[src/rtl/pdp8_mem_arbiter.sv]
// pdp8_mem_arbiter
// Shares one synchronous main memory between the IFD read port and the EXEC
// read/write ports. One access is granted per cycle. Read data returns to its
// owner one cycle after the grant. A starvation counter bounds how long a
// pending fetch can be held off by EXEC traffic.
//
// Ports:
//   clk, reset_n                  clock, async active-low reset
//   ifu_rd_req/addr -> gnt        IFD read request, combinational grant
//   ifu_rd_valid/data             IFD read response (data holds last value)
//   exec_rd_req/addr -> gnt       EXEC read request, combinational grant
//   exec_rd_valid/data            EXEC read response (data holds last value)
//   exec_wr_req/addr/data -> gnt  EXEC write request, committed at next edge
//   mem_req/we/addr/wdata         memory request bus (zeros when idle)
//   mem_rdata                     memory read data, cycle after a read access
//
// Response owner table:
//   OWN_NONE | no read response this cycle
//   OWN_IFU  | mem_rdata belongs to the IFD port
//   OWN_EXEC | mem_rdata belongs to the EXEC read port
module pdp8_mem_arbiter #(
  parameter int ADDR_WIDTH   = 12,
  parameter int DATA_WIDTH   = 12,
  parameter int STARVE_LIMIT = 2
) (
  input  logic                  clk,
  input  logic                  reset_n,
  input  logic                  ifu_rd_req,
  input  logic [ADDR_WIDTH-1:0] ifu_rd_addr,
  output logic                  ifu_rd_gnt,
  output logic                  ifu_rd_valid,
  output logic [DATA_WIDTH-1:0] ifu_rd_data,
  input  logic                  exec_rd_req,
  input  logic [ADDR_WIDTH-1:0] exec_rd_addr,
  output logic                  exec_rd_gnt,
  output logic                  exec_rd_valid,
  output logic [DATA_WIDTH-1:0] exec_rd_data,
  input  logic                  exec_wr_req,
  input  logic [ADDR_WIDTH-1:0] exec_wr_addr,
  input  logic [DATA_WIDTH-1:0] exec_wr_data,
  output logic                  exec_wr_gnt,
  output logic                  mem_req,
  output logic                  mem_we,
  output logic [ADDR_WIDTH-1:0] mem_addr,
  output logic [DATA_WIDTH-1:0] mem_wdata,
  input  logic [DATA_WIDTH-1:0] mem_rdata
);

  typedef enum logic [1:0] {
    OWN_NONE = 2'd0,
    OWN_IFU  = 2'd1,
    OWN_EXEC = 2'd2
  } owner_t;

  localparam logic [2:0] LIMIT = 3'(STARVE_LIMIT);

  owner_t                resp_owner;
  owner_t                resp_owner_nxt;
  logic [2:0]            starve_cnt;
  logic [2:0]            starve_cnt_nxt;
  logic [DATA_WIDTH-1:0] ifu_data_hold;
  logic [DATA_WIDTH-1:0] exec_data_hold;
  logic                  ifu_force;

  // A fetch that has waited STARVE_LIMIT cycles overrides the fixed priority.
  assign ifu_force = ifu_rd_req && (starve_cnt == LIMIT);

  // Grants are gated by reset_n so nothing is granted while reset is held,
  // even though the grant path is purely combinational.
  always_comb begin
    exec_wr_gnt = 1'b0;
    exec_rd_gnt = 1'b0;
    ifu_rd_gnt  = 1'b0;
    if (reset_n) begin
      if (ifu_force) begin
        ifu_rd_gnt = 1'b1;
      end else if (exec_wr_req) begin
        exec_wr_gnt = 1'b1;
      end else if (exec_rd_req) begin
        exec_rd_gnt = 1'b1;
      end else if (ifu_rd_req) begin
        ifu_rd_gnt = 1'b1;
      end
    end
  end

  always_comb begin
    mem_req   = exec_wr_gnt | exec_rd_gnt | ifu_rd_gnt;
    mem_we    = 1'b0;
    mem_addr  = '0;
    mem_wdata = '0;
    if (exec_wr_gnt) begin
      mem_we    = 1'b1;
      mem_addr  = exec_wr_addr;
      mem_wdata = exec_wr_data;
    end else if (exec_rd_gnt) begin
      mem_addr = exec_rd_addr;
    end else if (ifu_rd_gnt) begin
      mem_addr = ifu_rd_addr;
    end
  end

  always_comb begin
    resp_owner_nxt = OWN_NONE;
    if (ifu_rd_gnt) begin
      resp_owner_nxt = OWN_IFU;
    end else if (exec_rd_gnt) begin
      resp_owner_nxt = OWN_EXEC;
    end
  end

  always_comb begin
    starve_cnt_nxt = 3'd0;
    if (ifu_rd_req && !ifu_rd_gnt) begin
      starve_cnt_nxt = (starve_cnt == LIMIT) ? starve_cnt : starve_cnt + 3'd1;
    end
  end

  always_ff @(posedge clk or negedge reset_n) begin
    if (!reset_n) begin
      resp_owner     <= OWN_NONE;
      starve_cnt     <= 3'd0;
      ifu_data_hold  <= '0;
      exec_data_hold <= '0;
    end else begin
      resp_owner <= resp_owner_nxt;
      starve_cnt <= starve_cnt_nxt;
      if (resp_owner == OWN_IFU) begin
        ifu_data_hold <= mem_rdata;
      end
      if (resp_owner == OWN_EXEC) begin
        exec_data_hold <= mem_rdata;
      end
    end
  end

  // During the response cycle data passes straight through from memory;
  // otherwise each port shows the last value it received.
  assign ifu_rd_valid  = (resp_owner == OWN_IFU);
  assign exec_rd_valid = (resp_owner == OWN_EXEC);
  assign ifu_rd_data   = ifu_rd_valid  ? mem_rdata : ifu_data_hold;
  assign exec_rd_data  = exec_rd_valid ? mem_rdata : exec_data_hold;

endmodule
[config.mk]
export PLATFORM = asap7
export DESIGN_NAME = pdp8_mem_arbiter
export DESIGN_NICKNAME = d
export VERILOG_FILES = /design/src/rtl/pdp8_mem_arbiter.sv
export SDC_FILE = /design/constraint.sdc
export NUM_CORES = 1
export LEC_CHECK = 0
export BUFFER_PORTS_ARGS = -buffer_cell BUFx4_ASAP7_75t_R
export CAP_MARGIN = 20
export CORE_ASPECT_RATIO = 0.75
export CORE_MARGIN = 1.5
export CORE_UTILIZATION = 44
export CORNER = WC
export DETAILED_ROUTE_END_ITERATION = 12
export PLACE_DENSITY = 0.78
export SLEW_MARGIN = 25
export SYNTH_ARGS = -nofsm -noshare
export SYNTH_HDL_FRONTEND = slang
export SYNTH_SLANG_ARGS = --single-unit
[constraint.sdc]
# times in ps, capacitances in fF
create_clock -name clk -period 440 [get_ports clk]
set_clock_uncertainty 20 [all_clocks]
set_input_delay 66 -clock clk [delete_from_list [all_inputs] [get_ports clk]]
set_output_delay 66 -clock clk [all_outputs]
set_load 0.5 [all_outputs]
Word-level counts from Yosys, hierarchy flattened
Cells that the tools add are included.
Widths: inputs -> output; s select.
{"block": "totals", "n_memories": 0, "mem_bits_ro": 0, "latchBits": 0, "ff_bits": 29, "output_inout_bits": 55, "mem_bits_rw": 0, "word_cells": 37}
{"block": "classes", "n_bitwise": 2, "div": 0, "muxes": 23, "mul": 0, "order_cmp": 0, "n_addsub": 1, "n_eq_ne": 4, "shifts": 0, "n_reduce_logical": 3}
{"cell": "$mux 12", "count": 6}
{"cell": "$mux 1", "count": 13}
{"cell": "$mux 3", "count": 2}
{"cell": "$mux 2", "count": 2}
{"cell": "$add 3x1->3 const B", "count": 1}
{"cell": "$eq 3x2->1 const B", "count": 1}
{"cell": "$eq 2x1->1 const B", "count": 1}
{"cell": "$eq 2x2->1 const B", "count": 1}
{"cell": "$logic_and 1x1->1", "count": 2}
{"cell": "$ne 2x2->1 const B", "count": 1}
{"cell": "$or 1x1->1", "count": 2}
{"cell": "$logic_not 1->1", "count": 1}

Longest topological paths before layout
Gate-level depths: netlist of run 1.
{"block": "depth", "word_depth": 8, "ltp_mapped": 6, "mapped_depth_nobuf": 4}

Worst setup path before layout of run 1
No wires, ideal clock.
{"block": "synth_timing", "path_type": "register -> output", "startpoint": "register starve_cnt[0]", "endpoint": "output mem_addr[10]", "slack_ps": 22.3, "n_path_buf": 1, "path_stages_with_launch": 6, "t_arrival_ps": 331.7, "required_time_ps": 354.0, "path_cell_list": "DFFASRHQNx1 -> INVx2 -> OR4x2 -> AND3x2 -> BUFx6f -> AO221x2"}
{"block": "synth_between", "elab_chain_len": 7, "word_cells_on_any_way": 11, "cone_classes": "1 x eq/ne; 9 x mux; 1 x reduce/logical"}
{"element": "start, declared", "line": "59", "source": "logic [2:0] starve_cnt;"}
{"element": "start signal, assigned", "line": "127", "source": "starve_cnt <= starve_cnt_nxt;"}
{"element": "$eq 3x2->1 (*)", "line": "66", "source": "assign ifu_force = ifu_rd_req && (starve_cnt == LIMIT);"}
{"element": "$logic_and 1x1->1 (*)", "line": "66"}
{"element": "$mux 1", "line": "75", "source": "if (ifu_force) begin"}
{"element": "$mux 1", "line": "74", "source": "if (reset_n) begin"}
{"element": "$mux 12", "line": "98", "source": "end else if (ifu_rd_gnt) begin"}
{"element": "$mux 12", "line": "96", "source": "end else if (exec_rd_gnt) begin"}
{"element": "$mux 12 (*)", "line": "92", "source": "if (exec_wr_gnt) begin"}
{"element": "end, declared", "line": "44", "source": "output logic [ADDR_WIDTH-1:0] mem_addr,"}
Mark *: on every way between the ends. The rest lies on a longest branch, timed or not.

Final worst setup path of run 1
{"block": "layout_timing", "startpoint": "register starve_cnt[2]", "endpoint": "output mem_addr[4]"}
Same word-level chain as after synthesis.

==> impl_summary.md, run 1 <==
Setup path
The cell type group with the largest total delay on the critical path is simple AND/OR/NAND/NOR gates. The length in cells of the worst reg-to-reg path is 6. The worst setup path is of the reg2out kind.

Among all stages on the critical path, the largest delay is contributed by OR4x2_ASAP7_75t_R. For flop-to-flop paths, the worst setup slack is 55 ps. The cell repeated most along the worst path is BUFx6f_ASAP7_75t_R. The buffers plus inverters on the worst setup path is 3. The maximum single-stage delay on the critical path is 101 ps.

The worst register-to-register path ends at resp_owner[1]$_DFF_PN0_. The sort of element at the start of the critical path is a flip-flop. Walking the worst path, the cells encountered are INVx1 -> OR4x2 -> BUFx6f -> AND4x1 -> AO221x2 -> BUFx6f.

In this run the worst path has a maximum fanout of 7. STA classifies the critical path endpoint as an output pin. For the worst setup path, the data required time is 354 ps. In this run the critical register-to-register path is launched from starve_cnt[2]$_DFFE_PN0P_.

The endpoint arrival time on the critical path is 449 ps.

Floorplanning
The row count is 22. The overall die area is 105.1 um^2. The top-level I/O count is 120. The initial cell density of the core is 0.4655. The floorplan step set the die height to 9.260 um. The core region is 49.40 um^2. Measured along the x axis, the die boundary spans 11.35 um.

Logic synthesis
The count of yosys warnings during synthesis is 1. The synthesized area per cell is 0.1503 um^2. Synthesis produced 153 cells. By area the synthesized netlist is led by DFFASRHQNx1_ASAP7_75t_R (48%), OA21x2_ASAP7_75t_R (11%), NAND2x1_ASAP7_75t_R (9.9%).

The post-synthesis cell type count is 21. In this run the cell area of the synthesized design comes to 22.99 um^2. The sequential element share of the synthesized area is 0.4781. The biggest area contributor in the post-synthesis netlist is DFFASRHQNx1_ASAP7_75t_R. The flop and latch count out of synthesis is 29. The share of synthesized area in the top cell type comes to 0.4781.

Timing
The post-route worst hold slack is 17.30 ps. The worst slew slack as a fraction of its limit is 0.4272. Based on the critical path, the design can be clocked at up to 1869 MHz.

The count of endpoints failing hold in the final timing report was 0. Setup violations remaining at the end of the flow were counted as 52. The max-slew violation total from the final report is 0. The routed design could run at a clock period as short as 535.0 ps. The final clock period utilization by the worst path is 1.216. Setup repair after global routing could not meet its margin everywhere.

The final worst-path setup slack is -95.05 ps. At the pin with the least slew margin, the transition time is 183.3 ps. The setup total negative slack is -2649 ps.

Outcome
The flow ran to the end, but the final reports show violations. The final reports fail on negative setup slack.

Clock network
The clock-pin transition on the worst setup and hold timing paths is 42 ps. The insertion delay to the later sink of the worst-skew pair is 74 ps. TritonCTS created 5 clock buffers. The clock drives 29 sinks. TritonCTS built the clock tree. The maximum count of clock buffers along a single path is 2.

The clock tree synthesis step divided the H-tree into 2 levels. Clock tree synthesis selected as its root buffer the cell BUFx2_ASAP7_75t_R.

Cells and area
The fraction of final layout cells with drive strength greater than 1 is 0.7349. The most common cell after layout, fill and taps aside is BUFx4_ASAP7_75t_R. At the end of the flow, the number of nets in the layout was 412. After the flow finishes, the layout carries non-filler instances totaling 391.

The area of all placed cells without fillers is 46.00 um^2. The post-synthesis to final-layout area growth is 100.1%. The number of inserted diodes is 0. The final-layout fill cell count is 134.

The top cell types in the final layout, fill and taps aside, are BUFx4_ASAP7_75t_R (74), BUFx6f_ASAP7_75t_R (46), BUFx2_ASAP7_75t_R (40). The final standard cell utilization of the core is 0.9312.

Pwr
The maximum ir drop on the vdd rail is 2.027 mV. The design draws 254.6 uW. For this design the static power due to leakage is 638.5 nW.

The power per unit of standard cell area is 5536 nW/um^2.

Job
Across the run, the number of max-cap violations was 0.

Hold path
The worst hold path begins at mem_rdata[3]. The min-delay analysis places its worst path in the category in2reg. The worst hold path passes through 2 cells. For hold timing, the worst endpoint is ifu_data_hold[3]$_DFF_PN0_.

Global routing
The sum of overflow across all layers after global routing is 0. The total routing resource utilization after global routing is 0.08489. The number of global-route vias before repair came to 2198. The maximum number of pins on one net before global-route repair is 29. The first global-routing pass estimated 1.120 mm of wire.

Placement
The HPWL after detailed placement is 571.1 um. In this run the tool buffered the top-level ports with 119 buffer cells. The global placement routability congestion is 0.5021. The placed instances occupy a cell area of 37.49 um^2.

At the placement stage, the worst setup path has a slack of -13.67 ps. Including well taps, the total number of placed cells is 344.

Detailed routing
The detail-routed via count per cell is 6.859. The pre-antenna-repair detailed-routing pass consisted of 4 iterations. The detail route stage leaves a number of antenna-violating nets equal to 0. The number of design-rule violations left by the first detailed-router iteration is 75.

The final routed wirelength across all metal layers is 1.021 mm. After detailed routing, the average wire length per cell comes to 2.611 um. The total number of vias is 2682. For this run, design rule violations remaining after detail routing come to 0.
-- logic make-up (layout without fill, tap and decap cells) --
family | Yosys count | after routing | synth area share
AOI/OAI and AO/OA | 38 | 38 | 0.1966
xor gates and xnor gates | 1 | 1 | 0.006975
buffers and inverters | 22 | 183 | 0.06595
DFF | 29 | 29 | 0.4781
other | 1 | 29 | 0.001902
and+or+nand+nor | 62 | 67 | 0.2505
-- power breakdown --
part	total (mW)	internal (mW)	switching (mW)
Clock	0.0363	0.0167	0.0196
Combinational	0.131	0.0875	0.0433
Sequential	0.0871	0.0751	0.0119
-- synth_stat cells --
library cell	count
DFFASRHQNx1_ASAP7_75t_R	29
NAND2x1_ASAP7_75t_R	26
OA21x2_ASAP7_75t_R	24
AND4x1_ASAP7_75t_R	15
AND2x2_ASAP7_75t_R	14
AO221x2_ASAP7_75t_R	8
BUFx2_ASAP7_75t_R	8
INVx1_ASAP7_75t_R	8
AO221x1_ASAP7_75t_R	4
OR3x1_ASAP7_75t_R	3
BUFx3_ASAP7_75t_R	2
BUFx6f_ASAP7_75t_R	2
INVx2_ASAP7_75t_R	2
AND3x2_ASAP7_75t_R	1
AO21x1_ASAP7_75t_R	1
AOI21x1_ASAP7_75t_R	1
NOR3x1_ASAP7_75t_R	1
OR2x2_ASAP7_75t_R	1
OR4x2_ASAP7_75t_R	1
TIEHIx1_ASAP7_75t_R	1
XNOR2x2_ASAP7_75t_R	1
-- final cells by class --
type                    instances  area (um^2)  share of cell area
clock buffers                   7       0.6124             0.01331
inverters                      10       0.4811             0.01046
multi-input cells             106        13.19              0.2868
flip-flops and latches         29        10.99              0.2390
well taps                      44        1.283             0.02789
tie cells                      29        1.268             0.02758
repair buffers                166        18.17              0.3949
-- how the worst max path moves through the flow --
stage / endpoint / cells past startpoint / slack [ps] / startpoint
after CTS: mem_addr[7] / 6 / -77 / starve_cnt[2]$_DFFE_PN0P_
after floorplan: mem_addr[10] / 5 / 22 / starve_cnt[0]$_DFFE_PN0P_
final: mem_addr[4] / 6 / -95 / starve_cnt[2]$_DFFE_PN0P_
after global routing: mem_addr[3] / 6 / -107 / starve_cnt[2]$_DFFE_PN0P_
after global placement: mem_addr[4] / 7 / -13 / ifu_rd_req
after detailed placement: mem_addr[7] / 6 / -14 / ifu_rd_req
-- worst register-to-register path: cells and delay by family, from the launching register on --
kind | cells | stage delay (ps)
buffers and inverters | 4 | 129
DFF | 1 | 102
and+or+nand+nor | 2 | 108
-- routing by layer --
metal | wire (um) | vias up | GRT usage
M1 | - | 900 | -
M2 | 251 | 1357 | 0.1529
M3 | 508 | 301 | 0.1610
M4 | 130 | 122 | 0.03978
M5 | 130 | 2 | 0.06698
M6 | 0 | 0 | 0
M7 | 0 | - | 0
-- repair_timing --
| action | CTS | global route |
|---|---|---|
| setup buffers | 6 | 23 |
| pin swaps | 23 | 33 |
| endpoints found under the hold margin | 1 | 0 |
| hold buffers | 2 | 0 |
| gates resized for setup | 62 | 80 |
| gates cloned | 4 | 5 |
| endpoints found under the setup margin | 53 | 52 |
-- flip-flops by register name (all words and copies together) (netlist names) --
signal	count
starve_cnt	3
ifu_data_hold	12
resp_owner	2
exec_data_hold	12
Power figures use the tool's default switching activity.
==> run 2, diff against run 1 <==
CORE_UTILIZATION = 30   (was 44)
PLACE_DENSITY = 0.56   (was 0.78)
==> impl_summary.md, run 2 (synthesized netlist as in run 1, its figures left out) <==
Global routing
The wire length of the first global-routing pass was 1.202 mm (+7.3%). The maximum number of pins on one net before global-route repair is 30 (+3.4%). The sum of overflow across all layers after global routing came to 0 (unchanged). The total routing resource utilization after global routing is 0.06970 (-0.01519).

The number of global-route vias before repair is 2414 (+9.8%).

Hold path
The worst hold-check path type is in2reg. The count of cells along the worst hold path came to 2 (unchanged).

Cells and area
The number of non-filler instances in the completed layout is 399 (+2.0%). The area occupied by registers was 10.99 um^2 (unchanged). The final standard cell utilization of the core is 0.6264 (-0.3048). The area of all placed cells without fillers is 45.87 um^2 (-0.29%). The number of inserted diodes is 0 (unchanged). The most common cell after layout, fill and taps aside is BUFx4_ASAP7_75t_R.

The largest registers in the layout are exec_data_hold x12, ifu_data_hold x12, starve_cnt x3. In the layout the commonest cells are BUFx4_ASAP7_75t_R (82), BUFx2_ASAP7_75t_R (40), BUFx6f_ASAP7_75t_R (37). The number of nets in the layout is 409 (-0.73%). The fraction of final layout cells with drive strength greater than 1 is 0.7362 (+0.001362).

The final-layout fill cell count is 412 (+210%). Compared with the post-synthesis result, the final layout area differs by 99.49%. The footprint of the multi-input gates came to 12.39 um^2 (-6.1%).

Floorplanning
The vertical extent of the die is 10.58 um (+14%). The core outline area is 73.22 um^2 (+48%). The initial cell density of the core is 0.3140 (-0.1515).

The top-level I/O count came to 120 (unchanged). The row count is 27 (+23%). The overall die area was 138.7 um^2 (+32%). The die extent in x was 13.11 um (+16%).

Detailed routing
The post-route DRC violation count is 0 (unchanged). The routed length on M2 is 248 um (-1.2%). The detail-routed via count per cell is 5.947 (-13%). The number of design-rule violations left by the first detailed-router iteration is 57 (-24%). The final routed wirelength across all metal layers is 802 um (-21%). The post-detailed-route wirelength per cell was 2.010 um (-23%).

The number of detailed-route iterations in the first pass is 3 (-1). The M3 wirelength from detailed routing is 356 um (-30%). The antenna violation net count after detailed routing is 0 (unchanged).

The total number of vias was 2373 (-12%). The M4 wire length is 66 um (-49%).

Timing
The final worst-path setup slack is -89.96 ps (+5.081 ps). The actual slew at the worst max-slew pin was 193.1 ps (+9.753 ps). The setup total negative slack is -2360 ps (+289.5 ps). The final clock period utilization by the worst path is 1.204 (-0.01155). The highest attainable clock frequency was 1887 MHz (+0.96%). The count of endpoints failing hold in the final timing report was 0 (unchanged). The worst slew slack as a fraction of its limit is 0.3967 (-0.03048). Setup repair after global routing could not meet its margin everywhere. The max-slew violation total from the final report is 0 (unchanged). The number of failing setup endpoints in the final timing report is 46 (-12%). The final period demand of the worst path is 530.0 ps (-5.081 ps).

Setup path
Walking the worst path, the cells encountered are INVx1 -> OR4x2 -> BUFx6f -> AOI21x1 -> BUFx3 -> AO221x1 -> BUFx4f. The slowest stage of the critical path is the DFFASRHQNx1_ASAP7_75t_R cell. The length in cells of the worst reg-to-reg path is 5 (-1). The classification of the worst setup path is reg2out. Grouping stages by cell kind, the critical path spends the most delay in buffers and inverters. The buffers plus inverters on the worst setup path came to 4 (+1).

The cell depth of the worst setup path came to 7 (+1). The maximum single-stage delay on the critical path came to 93 ps (-9 ps). The sort of element at the start of the critical path is a flip-flop. The data required time of the critical path came to 354 ps (about the same). The highest fanout seen on the critical path was 6 (-1). The kind of capture point of the worst setup path is an output pin.

The endpoint arrival time on the critical path came to 444 ps (-5 ps).

Outcome
The run finished, with violations left. The checks that failed: negative setup slack.

Placement
The area of placed instances came to 38.26 um^2 (+2.1%). The count of placed standard cells including taps came to 357 (+3.8%). The count of buffers inserted at the top-level ports is 119 (unchanged).

The global placement routability congestion came to 0.5153 (+2.6%). The HPWL after detailed placement is 594.8 um (+4.1%).

Clock network
The number of levels in the clock H-tree was 2 (unchanged). The insertion delay to the later sink of the worst-skew pair is 74 ps (about the same). The maximum count of clock buffers along a single path was 2 (unchanged).

The number of buffers inserted for hold repair after clock tree synthesis is 0 (-2). The TritonCTS buffer count is 5 (unchanged). The clock-pin transition on the worst setup and hold timing paths is 44 ps (+2 ps). The clock sink total is 29 (unchanged). The clock tree from TritonCTS is done. The buffer cell driving the clock tree root is BUFx2_ASAP7_75t_R.

Job
The max-cap check violation count is 0 (unchanged).

Pwr
The standby leakage power is 617.8 nW (-3.2%). The total power consumption of the routed design is 264.0 uW (+3.7%). The power per unit of standard cell area is 5756 nW/um^2 (+4.0%). The maximum ir drop on the vdd rail came to 2.391 mV (+18%).
run 2: cell types whose count changed in the layout (fill, tap and decap cells not counted), moves of 3 or more:
cell	change
AND2x2_ASAP7_75t_R	+7
AND2x4_ASAP7_75t_R	-7
BUFx12f_ASAP7_75t_R	+3
BUFx4_ASAP7_75t_R	+8
BUFx6f_ASAP7_75t_R	-9
run 2: report_power, final:
part           internal [mW]  switching [mW]
Combinational         0.0897          0.0387
Sequential            0.0751          0.0111
Clock                 0.0283          0.0205
Total                  0.193          0.0703
run 2: final cells by class:
cell class                 instances  share of cell area
timing repair buffer             166              0.3976
sequential                        29              0.2397
tap                               54             0.03433
clock buffer                       8             0.02003
multi-input combinational        103              0.2702
inverter                          10             0.01049
tie                               29             0.02765
run 2: path summary, 6_finish.rpt:
path / startpoint / endpoint / slack (ps)
worst min register to register: ifu_data_hold[9]$_DFF_PN0_ / ifu_data_hold[9]$_DFF_PN0_ / 85
worst min-delay path: mem_rdata[2] / ifu_data_hold[2]$_DFF_PN0_ / 16
min in group asynchronous: reset_n / exec_data_hold[9]$_DFF_PN0_ / 46
worst max register to register: resp_owner[1]$_DFF_PN0_ / exec_data_hold[10]$_DFF_PN0_ / 89
worst max-delay path: starve_cnt[2]$_DFFE_PN0P_ / mem_addr[11] / -90
max in group asynchronous: reset_n / exec_data_hold[1]$_DFF_PN0_ / 303
run 2: routing by layer:
metal,vias up,share of wire,track usage
M7,-,0,0
M6,0,0,0
M1,892,-,-
M5,0,0.16,0.06457
M3,181,0.44,0.1257
M2,1177,0.31,0.1284
M4,123,0.082,0.02726
run 2: through the flow:
step	worst slack (ps)	hold slack (ps)
after detailed placement	-6.666	77.42
after CTS	-91.55	12.27
final	-89.96	16.39
after global routing	-110.2	9.994
after global placement	-5.717	76.86
after floorplan	22.27	17.75
run 2: worst reg2reg max path: cells and delay by family (launching register included):
kind,cells,stage delay [ps]
DFF,1,117
and+or+nand+nor,2,80
buffers and inverters,2,65
AOI/OAI and AO/OA,1,39
run 2: timing repair:
action / in CTS / in global routing
setup buffers: 19 / 9
gates resized for setup: 95 / 20
endpoints found under the setup margin: 50 / 52
hold endpoints to repair: 0 / 0
pin swaps: 23 / 8
gates cloned: 4 / 2
